This run uses the ASAP7 PDK with modified .lib files. The gates' delay, capacitance and power values were changed, so the results differ from those of the original ASAP7. The other PDK files (.lef, .gds, wire RC) are unchanged.

==> src/rtl/pipe_ctrl_gen2.sv <==
`default_nettype none
// ============================================================================
// Module   : pipe_ctrl_gen2
// Brief    : ID/EX instruction-control pipeline with fetch handshake,
//            load-use stall, flush on taken transfer and downstream freeze.
// Revision : 1.0 - initial release
// ============================================================================
module pipe_ctrl_gen2 #(
    parameter int OPW  = 8,
    parameter int ORW  = 8,
    parameter int AW   = 8,
    parameter int RAW  = 3,
    parameter int CNTW = 8
) (
    input  logic                 clk,
    input  logic                 rst_n,
    input  logic [OPW+ORW-1:0]   instr_in,
    input  logic                 instr_valid,
    input  logic [AW-1:0]        pc_in,
    input  logic                 flag_in,
    output logic                 fetch_ready,
    input  logic                 ex_hold,
    output logic [RAW-1:0]       read_address,
    output logic                 ex_valid,
    output logic [OPW-1:0]       ex_opcode,
    output logic [ORW-1:0]       ex_operand,
    output logic [AW-1:0]        ex_npc,
    output logic                 ex_flag,
    output logic [RAW-1:0]       write_address,
    output logic                 redirect,
    output logic [1:0]           redirect_kind,
    output logic [CNTW-1:0]      stall_count,
    output logic [CNTW-1:0]      flush_count
);

    localparam int         c_MAJ_W    = 5;
    localparam logic [1:0] c_KIND_NONE = 2'b00;
    localparam logic [1:0] c_KIND_DIR  = 2'b01;
    localparam logic [1:0] c_KIND_RET  = 2'b10;
    localparam logic [1:0] c_KIND_ABS  = 2'b11;

    logic                id_valid_q,   id_valid_d;
    logic [OPW-1:0]      id_opcode_q,  id_opcode_d;
    logic [ORW-1:0]      id_operand_q, id_operand_d;
    logic [AW-1:0]       id_npc_q,     id_npc_d;
    logic                id_flag_q,    id_flag_d;
    logic                ex_valid_q,   ex_valid_d;
    logic [OPW-1:0]      ex_opcode_q,  ex_opcode_d;
    logic [ORW-1:0]      ex_operand_q, ex_operand_d;
    logic [AW-1:0]       ex_npc_q,     ex_npc_d;
    logic                ex_flag_q,    ex_flag_d;
    logic [CNTW-1:0]     stall_count_q, stall_count_d;
    logic [CNTW-1:0]     flush_count_q, flush_count_d;

    logic [c_MAJ_W-1:0]  w_ex_major;
    logic [2:0]          w_ex_reg;
    logic [c_MAJ_W-1:0]  w_id_major;
    logic                w_uncond;
    logic                w_cond;
    logic [1:0]          w_kind;
    logic                w_ex_load;
    logic                w_stall;
    logic                w_accept;

    assign w_ex_major = ex_opcode_q[OPW-1 -: c_MAJ_W];
    assign w_ex_reg   = ex_opcode_q[2:0];
    assign w_id_major = id_opcode_q[OPW-1 -: c_MAJ_W];

    always_comb begin
        w_uncond = 1'b0;
        w_cond   = 1'b0;
        w_kind   = c_KIND_NONE;
        case (w_ex_major)
            5'b00000: begin
                case (w_ex_reg)
                    3'b011, 3'b101: begin w_uncond = 1'b1; w_kind = c_KIND_DIR; end
                    3'b100, 3'b110: begin w_uncond = 1'b1; w_kind = c_KIND_ABS; end
                    3'b111:         begin w_uncond = 1'b1; w_kind = c_KIND_RET; end
                    default:        ;
                endcase
            end
            5'b00001, 5'b00110: begin w_cond = 1'b1; w_kind = c_KIND_DIR; end
            5'b00101, 5'b00111: begin w_cond = 1'b1; w_kind = c_KIND_ABS; end
            5'b01001:           begin w_cond = 1'b1; w_kind = c_KIND_RET; end
            default:            ;
        endcase
    end

    assign w_ex_load = ((w_ex_major == 5'b01110) && (w_ex_reg != 3'b000)) ||
                       (w_ex_major == 5'b01111);

    assign read_address  = id_opcode_q[RAW-1:0];
    assign ex_valid      = ex_valid_q;
    assign ex_opcode     = ex_valid_q ? ex_opcode_q : '0;
    assign ex_operand    = ex_operand_q;
    assign ex_npc        = ex_npc_q;
    assign ex_flag       = ex_flag_q;
    assign write_address = ex_opcode[RAW-1:0];
    assign stall_count   = stall_count_q;
    assign flush_count   = flush_count_q;

    // Stall compares against the NOP-forced EX opcode, so a bubble never hazards.
    assign w_stall = ex_valid_q & w_ex_load & id_valid_q &
                     (w_id_major != 5'b00000) & (read_address == write_address);

    // Gated by rst_n so a pending transfer never escapes while reset is held.
    assign redirect      = rst_n & ex_valid_q & ~ex_hold & (w_uncond | (w_cond & ex_flag_q));
    assign redirect_kind = redirect ? w_kind : c_KIND_NONE;
    assign fetch_ready   = rst_n & ~ex_hold & ~w_stall & ~redirect;
    assign w_accept      = instr_valid & fetch_ready;

    always_comb begin
        id_valid_d    = id_valid_q;
        id_opcode_d   = id_opcode_q;
        id_operand_d  = id_operand_q;
        id_npc_d      = id_npc_q;
        id_flag_d     = id_flag_q;
        ex_valid_d    = ex_valid_q;
        ex_opcode_d   = ex_opcode_q;
        ex_operand_d  = ex_operand_q;
        ex_npc_d      = ex_npc_q;
        ex_flag_d     = ex_flag_q;
        stall_count_d = stall_count_q;
        flush_count_d = flush_count_q;

        if (ex_hold) begin
            // Frozen: everything holds, nothing counts.
        end else if (redirect) begin
            id_valid_d    = 1'b0;
            id_opcode_d   = '0;
            id_operand_d  = '0;
            id_npc_d      = '0;
            id_flag_d     = 1'b0;
            ex_valid_d    = 1'b0;
            ex_opcode_d   = '0;
            ex_operand_d  = '0;
            ex_npc_d      = '0;
            ex_flag_d     = 1'b0;
            if (flush_count_q != '1) begin
                flush_count_d = flush_count_q + 1'b1;
            end
        end else if (w_stall) begin
            ex_valid_d    = 1'b0;
            ex_opcode_d   = '0;
            ex_operand_d  = '0;
            ex_npc_d      = '0;
            ex_flag_d     = 1'b0;
            if (stall_count_q != '1) begin
                stall_count_d = stall_count_q + 1'b1;
            end
        end else begin
            id_valid_d    = w_accept;
            id_opcode_d   = w_accept ? instr_in[OPW+ORW-1:ORW] : '0;
            id_operand_d  = w_accept ? instr_in[ORW-1:0]       : '0;
            id_npc_d      = w_accept ? pc_in                   : '0;
            id_flag_d     = w_accept & flag_in;
            ex_valid_d    = id_valid_q;
            ex_opcode_d   = id_opcode_q;
            ex_operand_d  = id_operand_q;
            ex_npc_d      = id_npc_q;
            ex_flag_d     = id_flag_q;
        end
    end

    always_ff @(posedge clk) begin
        if (!rst_n) begin
            id_valid_q    <= 1'b0;
            id_opcode_q   <= '0;
            id_operand_q  <= '0;
            id_npc_q      <= '0;
            id_flag_q     <= 1'b0;
            ex_valid_q    <= 1'b0;
            ex_opcode_q   <= '0;
            ex_operand_q  <= '0;
            ex_npc_q      <= '0;
            ex_flag_q     <= 1'b0;
            stall_count_q <= '0;
            flush_count_q <= '0;
        end else begin
            id_valid_q    <= id_valid_d;
            id_opcode_q   <= id_opcode_d;
            id_operand_q  <= id_operand_d;
            id_npc_q      <= id_npc_d;
            id_flag_q     <= id_flag_d;
            ex_valid_q    <= ex_valid_d;
            ex_opcode_q   <= ex_opcode_d;
            ex_operand_q  <= ex_operand_d;
            ex_npc_q      <= ex_npc_d;
            ex_flag_q     <= ex_flag_d;
            stall_count_q <= stall_count_d;
            flush_count_q <= flush_count_d;
        end
    end

endmodule
`default_nettype wire

==> config.mk <==
export PLATFORM = asap7
export DESIGN_NAME = pipe_ctrl_gen2
export DESIGN_NICKNAME = d
export VERILOG_FILES = /design/src/rtl/pipe_ctrl_gen2.sv
export SDC_FILE = /design/constraint.sdc
export NUM_CORES = 1
export LEC_CHECK = 0
export BUFFER_PORTS_ARGS = -buffer_cell BUFx4_ASAP7_75t_R
export CAP_MARGIN = 20
export CORE_MARGIN = 2
export CORE_UTILIZATION = 40
export CORNER = WC
export DETAILED_ROUTE_END_ITERATION = 8
export PLACE_DENSITY_LB_ADDON = 0.12
export SLEW_MARGIN = 0
export SYNTH_ARGS = -nofsm -noshare
export SYNTH_HDL_FRONTEND = slang
export SYNTH_SLANG_ARGS = --single-unit
export WC_NLDM_LIB_FILES = /design/modified/asap7sc7p5t_AO_RVT_SS_nldm_211120.lib /design/modified/asap7sc7p5t_INVBUF_RVT_SS_nldm_220122.lib /design/modified/asap7sc7p5t_OA_RVT_SS_nldm_211120.lib /design/modified/asap7sc7p5t_SIMPLE_RVT_SS_nldm_211120.lib /design/modified/asap7sc7p5t_SEQ_RVT_SS_nldm_220123.lib
==> constraint.sdc <==
# times in ps, capacitances in fF
create_clock -name clk -period 1120 [get_ports clk]
set_input_delay 224 -clock clk [delete_from_list [all_inputs] [get_ports clk]]
set_output_delay 224 -clock clk [all_outputs]
set_load 1 [all_outputs]
==> asap7_excerpts/config.mk <==
# From asap7/config.mk (excerpt)
# A value set with ?= is a default, which the design's own settings replace.
export DONT_USE_CELLS          = *x1p*_ASAP7* *xp*_ASAP7*
export DONT_USE_CELLS          += SDF* ICG*
export IO_PLACER_H             ?= M4
export IO_PLACER_V             ?= M5
export PLACE_DENSITY ?= 0.60
export MIN_ROUTING_LAYER       ?= M2
export MIN_CLK_ROUTING_LAYER   ?= M4
export MAX_ROUTING_LAYER       ?= M7
==> asap7_excerpts/tech.lef <==
# From asap7/lef/asap7_tech_1x_201209.lef (excerpt)
LAYER M1
  TYPE ROUTING ;
  DIRECTION VERTICAL ;
  PITCH 0.036 ;
  WIDTH 0.018 ;
END M1
LAYER M2
  TYPE ROUTING ;
  DIRECTION HORIZONTAL ;
  WIDTH 0.018 ;
  PITCH 0.045 0.036 ;
END M2
LAYER M3
  TYPE ROUTING ;
  DIRECTION VERTICAL ;
  PITCH 0.036 ;
  WIDTH 0.018 ;
END M3
LAYER M4
  TYPE ROUTING ;
  DIRECTION HORIZONTAL ;
  PITCH 0.048 ;
  WIDTH 0.024 ;
END M4
LAYER M5
  TYPE ROUTING ;
  DIRECTION VERTICAL ;
  PITCH 0.048 ;
  WIDTH 0.024 ;
END M5
LAYER M6
  TYPE ROUTING ;
  DIRECTION HORIZONTAL ;
  PITCH 0.064 ;
  WIDTH 0.032 ;
END M6
LAYER M7
  TYPE ROUTING ;
  DIRECTION VERTICAL ;
  PITCH 0.064 ;
  WIDTH 0.032 ;
  TYPE ROUTING ;
  DIRECTION VERTICAL ;
END M7
# From asap7/lef/asap7sc7p5t_28_R_1x_220121a.lef (excerpt)
SITE asap7sc7p5t
  CLASS CORE ;
  SIZE 0.054 BY 0.270 ;
END asap7sc7p5t
==> asap7_excerpts/setRC.tcl <==
# From asap7/setRC.tcl (excerpt)
# Resistance in kohm and capacitance in fF, per um of wire. Final timing uses extracted values instead.
set_layer_rc -layer M2 -resistance 4.62311E-02 -capacitance 1.84542E-01
set_layer_rc -layer M3 -resistance 3.63251E-02 -capacitance 1.53955E-01
set_layer_rc -layer M4 -resistance 2.03083E-02 -capacitance 1.89434E-01
set_layer_rc -layer M5 -resistance 1.93005E-02 -capacitance 1.71593E-01
set_layer_rc -layer M6 -resistance 1.18619E-02 -capacitance 1.76146E-01
set_layer_rc -layer M7 -resistance 1.25311E-02 -capacitance 1.47030E-01
set_wire_rc -signal -resistance 3.23151E-02 -capacitance 1.73323E-01
set_wire_rc -clock -resistance 5.13971E-02 -capacitance 1.44549E-01
==> asap7_excerpts/modified/cells.lib <==
/* modified .lib: these are not the original PDK's values */
/* An excerpt, not the whole library; the values are the modified ones that the flow read. Cells:
   for some kinds of gate, the type with the most total area after synthesis of run 1. Some cells of
   the worst setup path after synthesis of run 1 are included. Some of that path's arcs have their
   delay table, with only the index points near the path's slews and loads. Further tables are
   examples, with their first few index points only. All files have the units and conditions of the
   first. Everything else is left out. */
/* /design/modified/asap7sc7p5t_AO_RVT_SS_nldm_211120.lib (modified) */
library (asap7sc7p5t_AO_RVT_SS_nldm_211120) {
  delay_model : table_lookup;
  capacitive_load_unit (1,ff);
  leakage_power_unit : "1pW";
  time_unit : "1ps";
  voltage_unit : "1V";
  nom_voltage : 0.63;
  lu_table_template (delay_template_7x7_x1) {
    variable_1 : input_net_transition;
    variable_2 : total_output_net_capacitance;
  }
  power_lut_template (power_template_7x7_x1) {
    variable_1 : input_transition_time;
    variable_2 : total_output_net_capacitance;
  }
  cell (AO32x1_ASAP7_75t_R) {
    area : 0.11664;
    leakage_power () {
      value : 1538.55;
    }
    pin (Y) {
      direction : output;
      function : "(A1 * A2 * A3) + (B1 * B2)";
      timing () {
        related_pin : "A1";
        timing_sense : positive_unate;
        timing_type : combinational;
        cell_rise (delay_template_7x7_x1) {
          index_1 ("5, 10, 20");
          index_2 ("0.72, 1.44");
          values ( \
            "35.0182, 41.3827", \
            "36.4914, 42.8722", \
            "39.8036, 46.1715" \
          );
        }
      }
      internal_power () {
        related_pin : "B2";
        when : "(!A1 * !A2 * !A3 * B1)";
        rise_power (power_template_7x7_x1) {
          index_1 ("5, 10");
          index_2 ("0.72, 1.44");
          values ( \
            "0.110495, 0.113904", \
            "0.108611, 0.112163" \
          );
        }
      }
    }
    pin (A1) {
      direction : input;
      capacitance : 0.401601;
      rise_capacitance : 0.399131;
      fall_capacitance : 0.401601;
    }
    pin (A2) {
      direction : input;
      capacitance : 0.329254;
      rise_capacitance : 0.329254;
      fall_capacitance : 0.326948;
    }
    pin (A3) {
      direction : input;
      capacitance : 0.370792;
      rise_capacitance : 0.370792;
      fall_capacitance : 0.367507;
    }
    pin (B1) {
      direction : input;
      capacitance : 0.357237;
      rise_capacitance : 0.357237;
      fall_capacitance : 0.357035;
    }
    pin (B2) {
      direction : input;
      capacitance : 0.320861;
      rise_capacitance : 0.320861;
      fall_capacitance : 0.317257;
    }
  }
}
/* /design/modified/asap7sc7p5t_INVBUF_RVT_SS_nldm_220122.lib (modified) */
library (asap7sc7p5t_INVBUF_RVT_SS_nldm_211120) {
  lu_table_template (delay_template_7x7_x1) {
    variable_1 : input_net_transition;
    variable_2 : total_output_net_capacitance;
  }
  power_lut_template (power_template_7x7_x1) {
    variable_1 : input_transition_time;
    variable_2 : total_output_net_capacitance;
  }
  cell (BUFx2_ASAP7_75t_R) {
    area : 0.0729;
    leakage_power () {
      value : 1848.18;
    }
    pin (Y) {
      direction : output;
      function : "A";
      timing () {
        related_pin : "A";
        timing_sense : positive_unate;
        timing_type : combinational;
        cell_fall (delay_template_7x7_x1) {
          index_1 ("20, 40");
          index_2 ("2.88, 5.76");
          values ( \
            "37.607, 45.5072", \
            "44.6455, 52.5143" \
          );
        }
      }
    }
    pin (A) {
      direction : input;
      capacitance : 0.55715;
      rise_capacitance : 0.55715;
      fall_capacitance : 0.557013;
    }
  }
  cell (INVx1_ASAP7_75t_R) {
    area : 0.04374;
    leakage_power () {
      value : 473.796;
    }
    pin (Y) {
      direction : output;
      function : "!A";
      timing () {
        related_pin : "A";
        timing_sense : negative_unate;
        timing_type : combinational;
        cell_rise (delay_template_7x7_x1) {
          index_1 ("5, 10, 20, 40");
          index_2 ("1.44, 2.88");
          values ( \
            "14.9158, 24.3563", \
            "16.7536, 26.2049", \
            "20.4294, 29.9019", \
            "27.3627, 37.6439" \
          );
        }
      }
      internal_power () {
        related_pin : "A";
        rise_power (power_template_7x7_x1) {
          index_1 ("5, 10, 20");
          index_2 ("0.72, 1.44");
          values ( \
            "0.0882081, 0.0895698", \
            "0.0856866, 0.0876275", \
            "0.0827973, 0.0841392" \
          );
        }
      }
    }
    pin (A) {
      direction : input;
      capacitance : 0.636643;
      rise_capacitance : 0.636643;
      fall_capacitance : 0.635923;
    }
  }
}
/* /design/modified/asap7sc7p5t_OA_RVT_SS_nldm_211120.lib (modified) */
library (asap7sc7p5t_OA_RVT_SS_nldm_211120) {
  lu_table_template (delay_template_7x7_x1) {
    variable_1 : input_net_transition;
    variable_2 : total_output_net_capacitance;
  }
  cell (OA211x2_ASAP7_75t_R) {
    area : 0.11664;
    leakage_power () {
      value : 2716.11;
    }
    pin (Y) {
      direction : output;
      function : "(A1 * B * C) + (A2 * B * C)";
      timing () {
        related_pin : "A1";
        timing_sense : positive_unate;
        timing_type : combinational;
        cell_rise (delay_template_7x7_x1) {
          index_1 ("5, 10");
          index_2 ("1.44, 2.88, 5.76");
          values ( \
            "28.7538, 33.7124, 42.0127", \
            "29.8083, 34.7547, 43.0651" \
          );
        }
      }
    }
    pin (A1) {
      direction : input;
      capacitance : 0.407266;
      rise_capacitance : 0.405049;
      fall_capacitance : 0.407266;
    }
    pin (A2) {
      direction : input;
      capacitance : 0.433263;
      rise_capacitance : 0.433263;
      fall_capacitance : 0.432858;
    }
    pin (B) {
      direction : input;
      capacitance : 0.328448;
      rise_capacitance : 0.328448;
      fall_capacitance : 0.323941;
    }
    pin (C) {
      direction : input;
      capacitance : 0.33764;
      rise_capacitance : 0.33764;
      fall_capacitance : 0.331442;
    }
  }
}
/* /design/modified/asap7sc7p5t_SIMPLE_RVT_SS_nldm_211120.lib (modified) */
library (asap7sc7p5t_SIMPLE_RVT_SS_nldm_211120) {
  lu_table_template (delay_template_7x7_x1) {
    variable_1 : input_net_transition;
    variable_2 : total_output_net_capacitance;
  }
  cell (AND2x2_ASAP7_75t_R) {
    area : 0.08748;
    leakage_power () {
      value : 2145.54;
    }
    pin (Y) {
      direction : output;
      function : "(A * B)";
    }
    pin (A) {
      direction : input;
      capacitance : 0.50567;
      rise_capacitance : 0.50567;
      fall_capacitance : 0.493984;
    }
    pin (B) {
      direction : input;
      capacitance : 0.554138;
      rise_capacitance : 0.553573;
      fall_capacitance : 0.554138;
    }
  }
  cell (AND3x1_ASAP7_75t_R) {
    area : 0.08748;
    pin (Y) {
      direction : output;
      function : "(A * B * C)";
      timing () {
        related_pin : "A";
        timing_sense : positive_unate;
        timing_type : combinational;
        cell_rise (delay_template_7x7_x1) {
          index_1 ("40, 80, 160");
          index_2 ("0.72, 1.44, 2.88, 5.76");
          values ( \
            "51.539, 58.6776, 71.1552, 94.3021", \
            "62.53, 69.8639, 82.699, 105.983", \
            "78.3319, 85.856, 98.9424, 122.29" \
          );
        }
      }
    }
    pin (A) {
      direction : input;
      capacitance : 0.619995;
      rise_capacitance : 0.618162;
      fall_capacitance : 0.619995;
    }
    pin (B) {
      direction : input;
      capacitance : 0.57758;
      rise_capacitance : 0.57758;
      fall_capacitance : 0.567242;
    }
    pin (C) {
      direction : input;
      capacitance : 0.576688;
      rise_capacitance : 0.576688;
      fall_capacitance : 0.564351;
    }
  }
  cell (NAND2x1_ASAP7_75t_R) {
    area : 0.08748;
    leakage_power () {
      value : 550.746;
    }
    pin (Y) {
      direction : output;
      function : "(!A) + (!B)";
      timing () {
        related_pin : "A";
        timing_sense : negative_unate;
        timing_type : combinational;
        cell_fall (delay_template_7x7_x1) {
          index_1 ("40, 80");
          index_2 ("0.72, 1.44");
          values ( \
            "14.4778, 17.7193", \
            "18.4273, 22.7093" \
          );
        }
      }
    }
    pin (A) {
      direction : input;
      capacitance : 0.767666;
      rise_capacitance : 0.767666;
      fall_capacitance : 0.740709;
    }
    pin (B) {
      direction : input;
      capacitance : 0.767289;
      rise_capacitance : 0.767212;
      fall_capacitance : 0.767289;
    }
  }
  cell (NOR2x1_ASAP7_75t_R) {
    area : 0.08748;
    leakage_power () {
      value : 825.043;
    }
    pin (Y) {
      direction : output;
      function : "(!A * !B)";
      timing () {
        related_pin : "A";
        timing_sense : negative_unate;
        timing_type : combinational;
        cell_rise (delay_template_7x7_x1) {
          index_1 ("5, 10, 20");
          index_2 ("0.72, 1.44, 2.88");
          values ( \
            "14.2236, 18.9667, 28.3494", \
            "15.8883, 20.6666, 30.0879", \
            "18.7702, 23.5842, 33.0628" \
          );
        }
      }
    }
    pin (A) {
      direction : input;
      capacitance : 1.03423;
      rise_capacitance : 1.0044;
      fall_capacitance : 1.03423;
    }
    pin (B) {
      direction : input;
      capacitance : 1.05122;
      rise_capacitance : 1.05122;
      fall_capacitance : 1.04932;
    }
  }
  cell (OR3x1_ASAP7_75t_R) {
    area : 0.08748;
    leakage_power () {
      value : 829.201;
    }
    pin (Y) {
      direction : output;
      function : "(A) + (B) + (C)";
      timing () {
        related_pin : "A";
        timing_sense : positive_unate;
        timing_type : combinational;
        cell_rise (delay_template_7x7_x1) {
          index_1 ("5, 10");
          index_2 ("0.72, 1.44, 2.88");
          values ( \
            "14.6306, 18.3371, 25.4394", \
            "15.957, 19.6816, 26.8174" \
          );
        }
      }
    }
    pin (A) {
      direction : input;
      capacitance : 0.433851;
      rise_capacitance : 0.433851;
      fall_capacitance : 0.433267;
    }
    pin (B) {
      direction : input;
      capacitance : 0.403613;
      rise_capacitance : 0.398404;
      fall_capacitance : 0.403613;
    }
    pin (C) {
      direction : input;
      capacitance : 0.404025;
      rise_capacitance : 0.396967;
      fall_capacitance : 0.404025;
    }
  }
  cell (XNOR2x2_ASAP7_75t_R) {
    area : 0.16038;
    leakage_power () {
      value : 2722.37;
    }
    pin (Y) {
      direction : output;
      function : "(A * B) + (!A * !B)";
      timing () {
        related_pin : "A";
        timing_sense : positive_unate;
        timing_type : combinational;
        when : "B";
        cell_rise (delay_template_7x7_x1) {
          index_1 ("5, 10, 20");
          index_2 ("1.44, 2.88, 5.76");
          values ( \
            "29.6478, 35.1193, 44.5732", \
            "30.8782, 36.3517, 45.8064", \
            "33.3033, 38.7667, 48.2244" \
          );
        }
      }
    }
    pin (A) {
      direction : input;
      capacitance : 0.766862;
      rise_capacitance : 0.76617;
      fall_capacitance : 0.766862;
    }
    pin (B) {
      direction : input;
      capacitance : 0.729972;
      rise_capacitance : 0.729972;
      fall_capacitance : 0.657601;
    }
  }
}
/* /design/modified/asap7sc7p5t_SEQ_RVT_SS_nldm_220123.lib (modified) */
library (asap7sc7p5t_SEQ_RVT_SS_nldm_220123) {
  lu_table_template (delay_template_7x7) {
    variable_1 : input_net_transition;
    variable_2 : total_output_net_capacitance;
  }
  power_lut_template (passive_power_template_7x1) {
    variable_1 : input_transition_time;
  }
  cell (DFFHQNx1_ASAP7_75t_R) {
    area : 0.2916;
    leakage_power () {
      value : 2581.56;
    }
    pin (QN) {
      direction : output;
      function : "IQN";
      timing () {
        related_pin : "CLK";
        timing_sense : non_unate;
        timing_type : rising_edge;
        cell_rise (delay_template_7x7) {
          index_1 ("5, 10, 20");
          index_2 ("0.72, 1.44");
          values ( \
            "72.3382, 80.3614", \
            "74.2355, 82.2533", \
            "78.0997, 86.1124" \
          );
        }
      }
    }
    pin (CLK) {
      direction : input;
      capacitance : 0.5181;
      rise_capacitance : 0.518018;
      fall_capacitance : 0.5181;
      internal_power () {
        when : "(!D * !QN)";
        fall_power (passive_power_template_7x1) {
          index_1 ("5, 10");
          values ( \
            "0.568641, 0.565991" \
          );
        }
      }
    }
    pin (D) {
      direction : input;
      capacitance : 0.608682;
      rise_capacitance : 0.608682;
      fall_capacitance : 0.601642;
    }
    ff (IQN,IQNN) {
      clocked_on : "CLK";
      next_state : "!D";
    }
  }
}
(results with the modified .lib)
* Yosys cells after proc, flatten, opt, wreduce, memory -nomap -nowiden *
Cells that the tools add are included.

cells by class
  $add $sub $neg = 2
  bitwise logic cells = 17
  eq/ne operators = 16
  reduce and logical (&&, ||, !) cells = 14
  muxes and demuxes = 30

operators with widths
  kind                 number
  $mux 8               16
  $add 8x1->8 const B  2
  $ne 8x8->1 const B   2
  $eq 5x3->1 const B   3
  $eq 5x4->1 const B   3
  $and 1x1->1          13
  $eq 3x3->1 const B   4
  $mux 1               11
  $reduce_or 5->1      2
  $pmux 2 s4           1
  $reduce_or 2->1      4
  $pmux 2 s3           1
  $eq 5x1->1 const B   1
  $logic_not 5->1      1
  $reduce_bool 5->1    1
  $reduce_and 4->1     1
  $eq 3x2->1 const B   1
  $eq 3x3->1           1
  $not 1->1            3
  $reduce_and 3->1     1
  $reduce_bool 3->1    1
  $mux 2               1
  $ne 2x2->1 const B   1
  $reduce_and 2->1     1
  3 further kinds      3

word-level totals
  word-level logic and storage cells = 91
  input bits = 29
  register bits after elaboration = 68

* Longest topological paths before layout *
Gate-level depths: netlist of run 1.

  word-level depth = 14
  mapped depth = 9
  mapped depth without buffers = 6

* Least setup slack after synthesis of run 1 *
Ideal clock, no wire load.

  kind = input-to-output
  start = in ex_hold
  end = out redirect_kind[1]
  setup slack = 462.9 ps
  data arrival time = 433.1 ps
  stages = 6
  buffers on the path = 1
  path through = INVx1 -> AND3x1 -> NAND2x1 -> BUFx2 -> INVx1 -> AND2x2

on the way
  word-level cells in the longest chain between the ends = 4

ends and longest elaborated chain
  item                        RTL line  text
  from (decl)                 22        input logic ex_hold,
  $not 1->1 (no source line)  n/a
  $and 1x1->1 (2 in series)   107       assign redirect = rst_n & ex_valid_q & ~ex_hold & (w_uncond | (w_cond & ex_flag_q));
  net redirect                30        output logic redirect,
  $mux 2                      108       assign redirect_kind = redirect ? w_kind : c_KIND_NONE;
  to (decl)                   31        output logic [1:0] redirect_kind,

The timed path passes the listed nets, and every way through them passes these cells.

* Final worst setup path of run 1 *
  start = reg ex_valid_q (netlist: ex_valid)
  end = out redirect_kind[1]

on the way
  word-level cells in the longest chain between the ends = 4

ends and longest elaborated chain
  item                       RTL line  text
  from (decl)                47        logic ex_valid_q, ex_valid_d;
  from (signal assigned)     185       ex_valid_q <= ex_valid_d;
  $and 1x1->1 (3 in series)  107
  $mux 2                     108

Every way passes these cells.

* Use of the excerpt's cells after synthesis of run 1 *
cells by type
  cell type                      number  area (um^2)
  DFFHQNx1                       68      19.829
  AO32x1                         53      6.182
  INVx1                          75      3.280
  AND2x2                         31      2.712
  BUFx2                          31      2.260
  AND3x1                         17      1.487
  NAND2x1                        9       0.787
  NOR2x1                         8       0.700
  OR3x1                          8       0.700
  XNOR2x2                        4       0.642
  OA211x2                        4       0.467
  types not in the excerpt (18)  65      7.071
  total                          373     46.117

* Slew, load and delay along the worst setup path after synthesis of run 1 *
Ideal clock, no wire load.

launch
  kind = input-to-output
  input arrival = 224.0 ps

arcs
  cell type  timing arc  edges       input slew (ps)  load capacitance (fF)  arc delay (ps)
  INVx1      A->Y        fall->rise  0.0              2.55                   20.3
  AND3x1     A->Y        rise->rise  40.5             2.49                   67.9
  NAND2x1    A->Y        rise->fall  54.3             1.11                   17.9
  BUFx2      A->Y        fall->fall  20.2             3.73                   40.0
  INVx1      A->Y        fall->rise  25.9             1.51                   22.9
  AND2x2     A->Y        rise->rise  29.0             1.00                   40.1

end of the path
  data arrival time = 433.1 ps
  required time = 896.0 ps
  setup slack = 462.9 ps

(results with the modified .lib)
==> metrics.md, run 1 <==
| Metric | Value |
|---|---|
| Hold path endpoint | stall_count[4] |
| Total iterations of the first detailed-routing run | 4 |
| Routed wire length | 985 um |
| Std cell rows | 39 |
| Leading area contributor after synthesis | DFFHQNx1 |
| Residual DRC | 0 |
| CTS tree | done |
| Final Max Tran Viols | 0 |
| CTS max path bufs | 2 |
| Adder-Cell Fraction of Synth Area | 0% |
| Peak supply drop | 1230 uV |
| Num CTS Buffers | 9 |
| M3 routed WL | 430 um |
| Cell chosen for the clock root | BUFx4 |
| F_max | 1150 MHz |
| N_diodes | 0 |
| Vias | 3191 |
| Total negative setup slack | 0 ps |
| Startpoint types | flop |
| Total grt overflow | 0 |
| Syn. warnings | 1 |
| Worst slew margin | 22.3% |
| GRT busiest layer | M2 |
| Die width | 14.7 um |
| Die Span Y | 14.7 um |
| Setup violators final | 0 |
| Worst EP arrival | 646 ps |
| WHS Path Cells | 1 |
| Avg Vias per Cell | 6.50 |
| Vias in the first global route | 2916 |
| M2 usage | 11.9% |
| Cells after synthesis | 373 |
| M4 wire len | 108 um |
| Worst Tran Pin Value | 249 ps |
| Crit Path Class | reg2out |
| Worst Setup End Kind | output pin |
| Final ANT Viol Nets | 0 |
| Worst hold slack | 89.1 ps |
| Min-delay src | stall_count[4] |
| Share of layout cells above drive strength 1 | 35.1% |
| Switching power | 27.2 uW |
| I/O Pins | 81 |
| Clk sinks | 68 |
| Internal power | 112 uW |
| Reg2reg end | id_opcode_q[2] |
| Yosys top cell area share | 43.0% |
| Worst R2R Setup Slack | 527 ps |
| Syn Area/Cell | 0.124 sq um |
| RSZ-0062 raised after global routing | no |
| Routing usage on M3 | 9.79% |
| Period utilization | 77.7% |
| Synthesis-to-layout area growth | 16.8% |
| Die area | 217 sq um |
| Post-synthesis instance area | 46.1 sq um |
| Clk pwr share | 38.7% |
| Syn_nets | 402 |
| WL/cell | 2.01 um |
| Combinational Power Share | 8.2% |
| Max_cap viols | 0 |
| Count of input and output buffers | 80 |
| Unique masters post-synth | 29 |
| DP HPWL | 722 um |
| Clock transition at path regs | 37 ps |
| Post-CTS resize count | 0 |
| Final #Nets | 438 |
| GRT Overall Usage | 5.50% |
| Clock latency on the worst-skew pair | 94 ps |
| Gpl congestion | 0.519 |
| Sequential fraction of design power | 53.0% |
| Sequential fraction of the synthesis area | 43.0% |
| Worst min path class | reg2reg |
| DRT iter0 DRCs | 99 |
| Worst reg2reg path startpoint | ex_valid |
| Fillers | 608 |
| Wire length on M2 | 398 um |
| First-pass GRT wire length | 1.52 mm |
| Reg2reg path depth | 5 |
| Ranking of synthesized cells by area | DFFHQNx1, AO32x1, INVx1, AND2x2, BUFx2 |
| Critical Path RT | 896 ps |
| XOR/XNOR Fraction of Synth Area | 1.74% |
| Seq cells post-synth | 68 |
| H-tree levels | 3 |
| Sw Ratio | 19.4% |
| Outcome | finished, final reports clean |
| Post-synthesis compound-gate area fraction | 21.0% |
| Setup WS post-layout | 250 ps |
| Pre-CTS setup slack | 269 ps |
| Largest family of logic cells by synthesized area | compound AO/OA/AOI/OAI gates |
| Pin count of the biggest net entering global routing | 67 |
| Initial core utilization | 41.2% |
| Core Region | 112 sq um |
| Simple-Gate Fraction of Synth Area | 17.4% |
| Clock skew | 6.93 ps |
| Pleak | 713 nW |
| Tmin final | 870 ps |
| Util after Layout | 48.1% |
| Critical-path maximum fanout | 29 |
| GR Layer Usage M4 | 3.47% |
| Pwr dens | 2590 nW/um^2 |
| Hold Buf Count CTS | 0 |
| Final Hold Vio Count | 0 |
| Post-CTS Setup Repair Bufs | 0 |
[through the flow]
step,instances,power (mW),cell area [sq um]
3_5_place_dp,476,0.0886,52.1
6_report,491,0.140,53.9
4_1_cts,491,0.140,53.9
5_1_grt,491,0.143,53.9
2_1_floorplan,373,0.0862,46.1
3_3_place_gp,476,0.0885,52.1
[routing by layer]
metal / vias up / part of all wire (%)
M1: 1310 / -
M2: 1669 / 40
M3: 166 / 44
M4: 46 / 11
M5: 0 / 4.9
M6: 0 / 0
M7: - / 0
[placed cells by master, fill, tap and decap left out, drive strengths merged, types with 2 or more instances in the layout]
cell,count
AND2,32
AND3,17
AND5,5
AO21,13
AO32,53
AOI21,6
BUF,92
DFFHQN,68
INV,78
NAND2,9
NOR2,9
NOR3,2
OA21,4
OA211,4
OR2,2
OR3,8
XNOR2,4
[power by group through the flow]
| stage | sequential [mW] | combinational (mW) | clock, mW |
|---|---|---|---|
| floorplan | 0.0768 | 0.00938 | 0 |
| global placement | 0.0770 | 0.0115 | 0 |
| detailed placement | 0.0770 | 0.0116 | 0 |
| CTS | 0.0741 | 0.0116 | 0.0547 |
| global route | 0.0741 | 0.0120 | 0.0567 |
| finish | 0.0741 | 0.0115 | 0.0541 |
[worst max-delay path: stages (launching register included)]
cell	delay [ps]
DFFHQNx1	186
INVx1	68
AND3x1	64
NAND2x1	91
INVx1	48
AND2x2	54
BUFx4	40
[sequential cells by signal (all words and copies together), names as in the netlist]
| register | flops |
|---|---|
| id_opcode_q | 8 |
| ex_operand | 8 |
| flush_count | 8 |
| ex_flag | 1 |
| id_operand_q | 8 |
| stall_count | 8 |
| id_npc_q | 8 |
| ex_valid | 1 |
| id_valid_q | 1 |
| ex_opcode_q | 8 |
| id_flag_q | 1 |
| ex_npc | 8 |
[final cells by class]
| cell class | count | area, sq um | share of cell area, % |
|---|---|---|---|
| Sequential cell | 68 | 19.8 | 36.8 |
| Multi-Input combinational cell | 175 | 18.5 | 34.4 |
| Timing Repair Buffer | 80 | 8.16 | 15.2 |
| Inverter | 75 | 3.28 | 6.09 |
| Tap cell | 78 | 2.27 | 4.22 |
| Clock buffer | 12 | 1.59 | 2.95 |
| Clock inverter | 3 | 0.219 | 0.406 |
[worst max path at each step]
stage             start                to  slack, ps
2_1_floorplan   ex_hold  redirect_kind[1]        463
3_3_place_gp      rst_n  redirect_kind[1]        270
3_5_place_dp      rst_n  redirect_kind[1]        269
4_1_cts        ex_valid  redirect_kind[1]        237
5_1_grt        ex_valid  redirect_kind[1]        207
6_report       ex_valid  redirect_kind[1]        250
[synthesized netlist by cell type]
cell,n
AOI221x1,1
AND3x1,17
AND2x4,1
DFFHQNx1,68
NOR2x2,1
NAND2x1,9
XOR2x2,1
INVx1,75
NOR3x1,2
AO33x2,1
OR4x1,1
OAI22x1,1
BUFx3,22
AO22x1,1
OA21x2,4
NOR2x1,8
AOI21x1,6
BUFx2,31
OA211x2,4
AOI211x1,1
OR2x2,2
AO21x1,13
AND5x2,1
AO32x1,53
AND5x1,4
BUFx6f,2
OR3x1,8
AND2x2,31
XNOR2x2,4
[cell families (layout without fill, tap and decap cells)]
group / count (synthesis) / count (layout)
AOI/OAI and AO/OA: 85 / 85
xor gates and xnor gates: 5 / 5
buffers and inverters: 130 / 170
DFF: 68 / 68
and+or+nand+nor: 85 / 85
Power figures use the tool's default switching activity.
==> inputs of run 2 (changes only) <==
--- a/config.mk
+++ b/config.mk
@@ -5,6 +5,7 @@
 export SDC_FILE = /design/constraint.sdc
 export NUM_CORES = 1
 export LEC_CHECK = 0
+export ABC_AREA = 1
 export BUFFER_PORTS_ARGS = -buffer_cell BUFx4_ASAP7_75t_R
 export CAP_MARGIN = 20
 export CORE_MARGIN = 2
==> constraint.sdc (replaced) <==
# times in ps, capacitances in fF
create_clock -name clk -period 700 [get_ports clk]
set_input_delay 140 -clock clk [delete_from_list [all_inputs] [get_ports clk]]
set_output_delay 140 -clock clk [all_outputs]
set_load 1 [all_outputs]
(results with the modified .lib)
==> run 2 against run 1 <==
Critical path type unchanged. Critical endpoint unchanged. Total power rose by 62%. Sequential power rose by 58%. Flip-flop and latch count did not move. Clock skew rose by 0.20 ps. Final cell count rose by 47%. Die area rose by 28%. Largest cell class is now multi-input gates. Routed wire length rose by 26%. Synthesized cell count rose by 50%. Clock-buffer cell count rose by 3.
==> metrics.md, run 2 <==
| Metric | Value |
|---|---|
| Reg2reg path depth | 10 (was 5) |
| Gpl congestion | 0.528 (was 0.519) |
| Die width | 16.7 um (was 14.7 um) |
| Cell chosen for the clock root | BUFx4 (unchanged) |
| Max_cap viols | 0 (unchanged) |
| Seq cells post-synth | 68 (unchanged) |
| Crit Path Class | reg2out (unchanged) |
| Total grt overflow | 0 (unchanged) |
| Top-count cell post-synth | NAND2x1 (was INVx1) |
| Ranking of synthesized cells by area | DFFHQNx1, NAND2x1, NAND3x1, INVx1, OAI21x1 (was DFFHQNx1, AO32x1, INVx1, AND2x2, BUFx2) |
| Worst Tran Pin Value | 221 ps (was 249 ps) |
| Outcome | finished, final reports clean (unchanged) |
| Pleak | 929 nW (was 713 nW) |
| Residual DRC | 0 (unchanged) |
| CP peak stage delay | 130 ps (was 186 ps) |
| Critical Path RT | 560 ps (was 896 ps) |
| Most frequent cells in the layout | NAND2x1, INVx1, BUFx4 (was BUFx4, INVx1, DFFHQNx1) |
| N_diodes | 0 (unchanged) |
| Main synth FF type | DFFHQNx1 (unchanged) |
| Final ANT Viol Nets | 0 (unchanged) |
| GRT Overall Usage | 5.56% (was 5.50%) |
| GR Layer Usage M4 | 2.35% (was 3.47%) |
| I/O Pins | 81 (unchanged) |
| Final Hold Vio Count | 0 (unchanged) |
| Commonest non-fill, non-tap cell in the layout | NAND2x1 (was BUFx4) |
| Vias | 4203 (was 3191) |
| F_max | 1500 MHz |
| Die Span Y | 16.7 um (was 14.7 um) |
| Worst EP arrival | 525 ps (was 646 ps) |
| Std cell rows | 46 (was 39) |
| Setup violators final | 0 (unchanged) |
| Synthesis-to-layout area growth | 15.7% (was 16.8%) |
| Hold path endpoint | ex_operand[2] (was stall_count[4]) |
| Leading area contributor after synthesis | DFFHQNx1 (unchanged) |
| Final #Nets | 653 (was 438) |
| Post-synthesis instance area | 64.1 sq um (was 46.1 sq um) |
| Syn Area/Cell | 0.114 sq um (was 0.124 sq um) |
| RSZ-0062 raised after global routing | no (unchanged) |
| Pwr dens | 3050 nW/um^2 (was 2590 nW/um^2) |
| Count of input and output buffers | 80 (unchanged) |
| Clock transition at path regs | 35 ps (was 37 ps) |
| First-pass GRT wire length | 2.01 mm (was 1.52 mm) |
| Period utilization | 95.0% |
| CTS tree | done (unchanged) |
| Pin count of the biggest net entering global routing | 55 (was 67) |
| Reg2reg end | stall_count[7] (was id_opcode_q[2]) |
| Routed wire length | 1.24 mm (was 985 um) |
| Sequential fraction of the synthesis area | 30.9% (was 43.0%) |
| Syn_nets | 590 (was 402) |
| Clk sinks | 68 (unchanged) |
| Yosys top cell area share | 30.9% (was 43.0%) |
| Slowest-stage cell, CP | DFFHQNx2 (was DFFHQNx1) |
| Final Max Tran Viols | 0 (unchanged) |
| Vias in the first global route | 3956 (was 2916) |
| Peak supply drop | 1420 uV (was 1230 uV) |
| Avg Vias per Cell | 5.84 (was 6.50) |
| GRT busiest layer | M2 (unchanged) |
| CP delay by family, top | flip-flops (was simple AND/OR/NAND/NOR gates) |
| Clock latency on the worst-skew pair | 94 ps (about the same) |
| Asr flop ratio synth | 0% (unchanged) |
| Worst R2R Setup Slack | 123 ps (was 527 ps) |
| Initial core utilization | 41.0% (was 41.2%) |
| WL/cell | 1.72 um (was 2.01 um) |
| Total iterations of the first detailed-routing run | 2 (was 4) |
| Most frequent cells after synthesis | NAND2x1, INVx1, DFFHQNx1 (was INVx1, DFFHQNx1, AO32x1) |
| Syn. warnings | 1 (unchanged) |
| Worst hold slack | 96.2 ps (was 89.1 ps) |
| Share of layout cells above drive strength 1 | 28.2% (was 35.1%) |
| Worst slew margin | 31.1% (was 22.3%) |
| Crit-path cells | NAND2x1, INVx1, NAND2x1, OAI21x1, INVx1, AOI21x1, OAI21x1, INVx4, OA21x2, BUFx4 (was INVx1, AND3x1, NAND2x1, INVx1, AND2x2, BUFx4) |
| Min-delay src | ex_operand[2] (was stall_count[4]) |
| M2 usage | 12.5% (was 11.9%) |
| WHS Path Cells | 3 (was 1) |
| Util after Layout | 47.5% (was 48.1%) |
| Num CTS Buffers | 9 (unchanged) |
| Tmin final | 665 ps |
| Cells after synthesis | 561 (was 373) |
| Startpoint types | flop (unchanged) |
| Die area | 278 sq um (was 217 sq um) |
| Worst min path class | reg2reg (unchanged) |
| DP HPWL | 937 um (was 722 um) |
| Routing usage on M3 | 10.3% (was 9.79%) |
| Worst reg2reg path startpoint | ex_valid (unchanged) |
| Clock skew | 7.13 ps (was 6.93 ps) |
| DRT iter0 DRCs | 30 (was 99) |
| Core Region | 156 sq um (was 112 sq um) |
| Worst Setup End Kind | output pin (unchanged) |
| Critical-path maximum fanout | 16 (was 29) |
| WP buf/inv | 4 (was 3) |
| Total negative setup slack | 0 ps (unchanged) |
| H-tree levels | 3 (unchanged) |
| CTS max path bufs | 2 (unchanged) |
| Unique masters post-synth | 28 (was 29) |
-- run 2: worst max-delay path by stage --
stage	startpoint	slack [ps]	end	depth (start not counted)
detailed placement	ex_opcode_q[5]	122	redirect_kind[1]	9
CTS	ex_opcode_q[5]	11	redirect_kind[1]	9
global route	ex_opcode_q[6]	0.2	redirect_kind[1]	10
global placement	ex_opcode_q[7]	120	redirect_kind[1]	10
finish	ex_opcode_q[6]	35	redirect_kind[1]	10
floorplan	rst_n	159	redirect_kind[1]	9
-- run 2: cell families (layout without fill, tap and decap cells) --
group / Yosys count / count (layout) / share of synthesized area, %
AO/OA/AOI/OAI: 82 / 82 / 16.1
XOR/XNOR: 12 / 12 / 3.00
buffers and inverters: 193 / 260 / 16.9
flip-flops: 68 / 68 / 30.9
AND/OR/NAND/NOR: 206 / 206 / 33.0
-- run 2: repair_timing --
action	4_1_cts	5_1_grt
setup buffers	0	2
gates resized for setup	0	3
hold buffers	0	0
endpoints found under the setup margin	0	2
-- run 2: metal layers --
layer	vias up	wire length, um
M1	1783	-
M5	0	47
M2	2198	521
M6	0	0
M4	51	107
M3	171	562
M7	-	0
-- run 2: where the power goes --
| group | internal (mW) | switching, mW | leakage (nW) |
|---|---|---|---|
| clock network | 0.0545 | 0.0344 | 30.7 |
| registers | 0.116 | 0.00103 | 142 |
| logic | 0.00939 | 0.0105 | 756 |
-- run 2: worst register-to-register path: cells and delay by family (launching register included) --
kind            cells  stage delay [ps]
buf+inv             3              185
simple gates        5              175
flops               1              169
compound gates      2               29
-- run 2: cell type report --
| type | instances | area [sq um] |
|---|---|---|
| clock buffers | 15 | 1.81 |
| fillers | 884 | 82.1 |
| inverters | 157 | 7.61 |
| repair buffers | 88 | 8.81 |
| well taps | 92 | 2.68 |
| flip-flops and latches | 68 | 19.9 |
| multi-input cells | 300 | 33.4 |
-- run 2: per-stage QoR --
step	cell area, sq um	worst slack (ps)	total power, mW	std cells
2_1_floorplan	64.1	159	0.136	561
3_3_place_gp	72.2	120	0.142	703
3_5_place_dp	72.2	122	0.143	703
4_1_cts	74.0	11.4	0.228	718
5_1_grt	74.2	0.248	0.232	720
6_report	74.2	34.7	0.227	720
==> inputs of run 3 (changes only) <==
--- a/config.mk
+++ b/config.mk
@@ -11,6 +11,7 @@
 export CORE_MARGIN = 2
 export CORE_UTILIZATION = 40
 export CORNER = WC
+export CTS_BUF_LIST = BUFx4_ASAP7_75t_R BUFx8_ASAP7_75t_R BUFx16f_ASAP7_75t_R
 export DETAILED_ROUTE_END_ITERATION = 8
 export PLACE_DENSITY_LB_ADDON = 0.12
 export SLEW_MARGIN = 0
(results with the modified .lib)
==> run 3 against run 2 <==
Combinational power is essentially flat. Sequential power is essentially flat. Non-clock buffer count shrank 2. Worst hold slack gained 0.092 ps. Flip-flop and latch count is the same. Critical path type unchanged. Highest routed layer unchanged.
==> metrics.md, run 3 (synthesis results as in run 2) <==
| Metric | Value |
|---|---|
| Post-CTS resize count | 0 (unchanged) |
| Setup violators final | 0 (unchanged) |
| M4 wire len | 100 um (was 107 um) |
| Most frequent cells in the layout | NAND2x1, INVx1, BUFx4 (unchanged) |
| Tmin final | 666 ps (was 665 ps) |
| Num CTS Buffers | 9 (unchanged) |
| CTS tree | done (unchanged) |
| Die width | 16.7 um (unchanged) |
| Critical-path maximum fanout | 16 (unchanged) |
| Crit-path cells | NAND2x1, INVx1, NAND2x1, OAI21x1, INVx1, AOI21x1, OAI21x1, INVx4, OA21x2, BUFx4 (unchanged) |
| Slowest-stage cell, CP | DFFHQNx1 (was DFFHQNx2) |
| M3 routed WL | 570 um (was 562 um) |
| Max_cap viols | 0 (unchanged) |
| Final Max Tran Viols | 0 (unchanged) |
| Post-route cell area | 74.2 sq um (about the same) |
| Clock transition at path regs | 34 ps (was 35 ps) |
| N_diodes | 0 (unchanged) |
| Total negative setup slack | 0 ps (unchanged) |
| Wire length on M2 | 520 um (was 521 um) |
| CTS max path bufs | 2 (unchanged) |
| Final #Nets | 651 (was 653) |
| Total grt overflow | 0 (unchanged) |
| Pleak | 929 nW (about the same) |
| Std cell rows | 46 (unchanged) |
| Vias in the first global route | 3956 (unchanged) |
| Worst Setup End Kind | output pin (unchanged) |
| Period utilization | 95.2% (was 95.0%) |
| F_max | 1500 MHz (about the same) |
| Clock skew | 7.70 ps (was 7.13 ps) |
| Worst EP arrival | 526 ps (was 525 ps) |
| Peak supply drop | 1070 uV (was 1420 uV) |
| Outcome | finished, final reports clean (unchanged) |
| WL/cell | 1.72 um (about the same) |
| Pin count of the biggest net entering global routing | 55 (unchanged) |
| DP HPWL | 937 um (unchanged) |
| Vias | 4172 (was 4203) |
| Final Hold Vio Count | 0 (unchanged) |
| Placed inst area | 72.2 sq um (unchanged) |
| Pwr dens | 3100 nW/um^2 (was 3050 nW/um^2) |
| Commonest non-fill, non-tap cell in the layout | NAND2x1 (unchanged) |
| Pre-CTS setup slack | 122 ps (unchanged) |
| Hold Buf Count CTS | 0 (unchanged) |
| Synthesis-to-layout area growth | 15.6% (was 15.7%) |
| Clock latency on the worst-skew pair | 94 ps (about the same) |
| Share of layout cells above drive strength 1 | 28.1% (was 28.2%) |
| First-pass GRT wire length | 2.02 mm (was 2.01 mm) |
| GRT Overall Usage | 5.56% (about the same) |
| I/O Pins | 81 (unchanged) |
| Post-CTS Setup Repair Bufs | 0 (unchanged) |
| Gpl congestion | 0.528 (unchanged) |
| Crit Path Class | reg2out (unchanged) |
| Total iterations of the first detailed-routing run | 3 (was 2) |
| Residual DRC | 0 (unchanged) |
| Routed wire length | 1.24 mm (about the same) |
| CP peak stage delay | 132 ps (was 130 ps) |
| Die Span Y | 16.7 um (unchanged) |
| WP buf/inv | 4 (unchanged) |
| Worst min path class | reg2reg (unchanged) |
| H-tree levels | 3 (unchanged) |
| RSZ-0062 raised after global routing | no (unchanged) |
| Core Region | 156 sq um (unchanged) |
| DRT iter0 DRCs | 28 (was 30) |
| Startpoint types | flop (unchanged) |
| Final ANT Viol Nets | 0 (unchanged) |
| Worst slew margin | 32.5% (was 31.1%) |
| Count of input and output buffers | 80 (unchanged) |
| Avg Vias per Cell | 5.81 (was 5.84) |
| Cell chosen for the clock root | BUFx4 (unchanged) |
| Die area | 278 sq um (unchanged) |
| Critical Path RT | 560 ps (about the same) |
| Fillers | 879 (was 884) |
| Setup WS post-layout | 33.8 ps (was 34.7 ps) |
| Clk sinks | 68 (unchanged) |
| Worst Tran Pin Value | 216 ps (was 221 ps) |
| CP delay by family, top | flip-flops (unchanged) |
| Initial core utilization | 41.0% (unchanged) |
run 3: changes by cell type in the layout (fill, tap and decap cells not counted):
cell and change:
BUFx16f +1, BUFx2 -5, BUFx24 -1, BUFx4 +3, BUFx4f -2, BUFx8 +2
DFFHQNx1 -1, DFFHQNx2 +1
run 3: power breakdown:
part | switching [mW] | leakage, nW | internal [mW]
Combinational | 0.0105 | 753 | 0.00935
Clock | 0.0341 | 32.8 | 0.0581
Sequential | 0.00104 | 143 | 0.116
Total | 0.0457 | 929 | 0.183
run 3: worst register-to-register path, stage delays in order, from the launching register on:
cell and delay (ps):
DFFHQNx1 168, BUFx2 78, OAI21x1 15, NAND2x1 22, NAND2x1 16, OR3x1 75
BUFx3 91, OR3x1 50, OAI21x1 14, NAND2x1 10, INVx1 16
run 3: final cells by class:
class / instances / area, sq um / area share, %
multi-input cells: 300 / 33.4 / 45.1
clock buffers: 15 / 1.90 / 2.56
well taps: 92 / 2.68 / 3.62
flip-flops and latches: 68 / 19.9 / 26.8
inverters: 157 / 7.61 / 10.3
repair buffers: 86 / 8.66 / 11.7
run 3: final timing paths:
| path | start | to | slack (ps) | depth (start not counted) |
|---|---|---|---|---|
| worst max-delay path | ex_opcode_q[7] | redirect_kind[1] | 34 | 10 |
| worst min register to register | ex_npc[0] | ex_npc[0] | 96 | 3 |
| worst min-delay path | ex_npc[0] | ex_npc[0] | 96 | 3 |
| worst max register to register | ex_valid | stall_count[7] | 126 | 10 |
run 3: per-stage QoR:
stage,util [%],total power [mW],hold WS (ps),std cells
floorplan,-,0.136,91.9,561
global placement,46.2,0.142,96.3,703
detailed placement,46.2,0.143,95.9,703
CTS,47.4,0.231,93.4,718
global route,47.5,0.235,90.2,718
finish,47.5,0.230,96.3,718
run 3: metal layers:
layer | global-route usage [%] | part of all wire, %
M2 | 12.5 | 42
M3 | 10.3 | 46
M4 | 2.35 | 8.1
M5 | 2.02 | 3.8
M6 | 0 | 0
M7 | 0 | 0
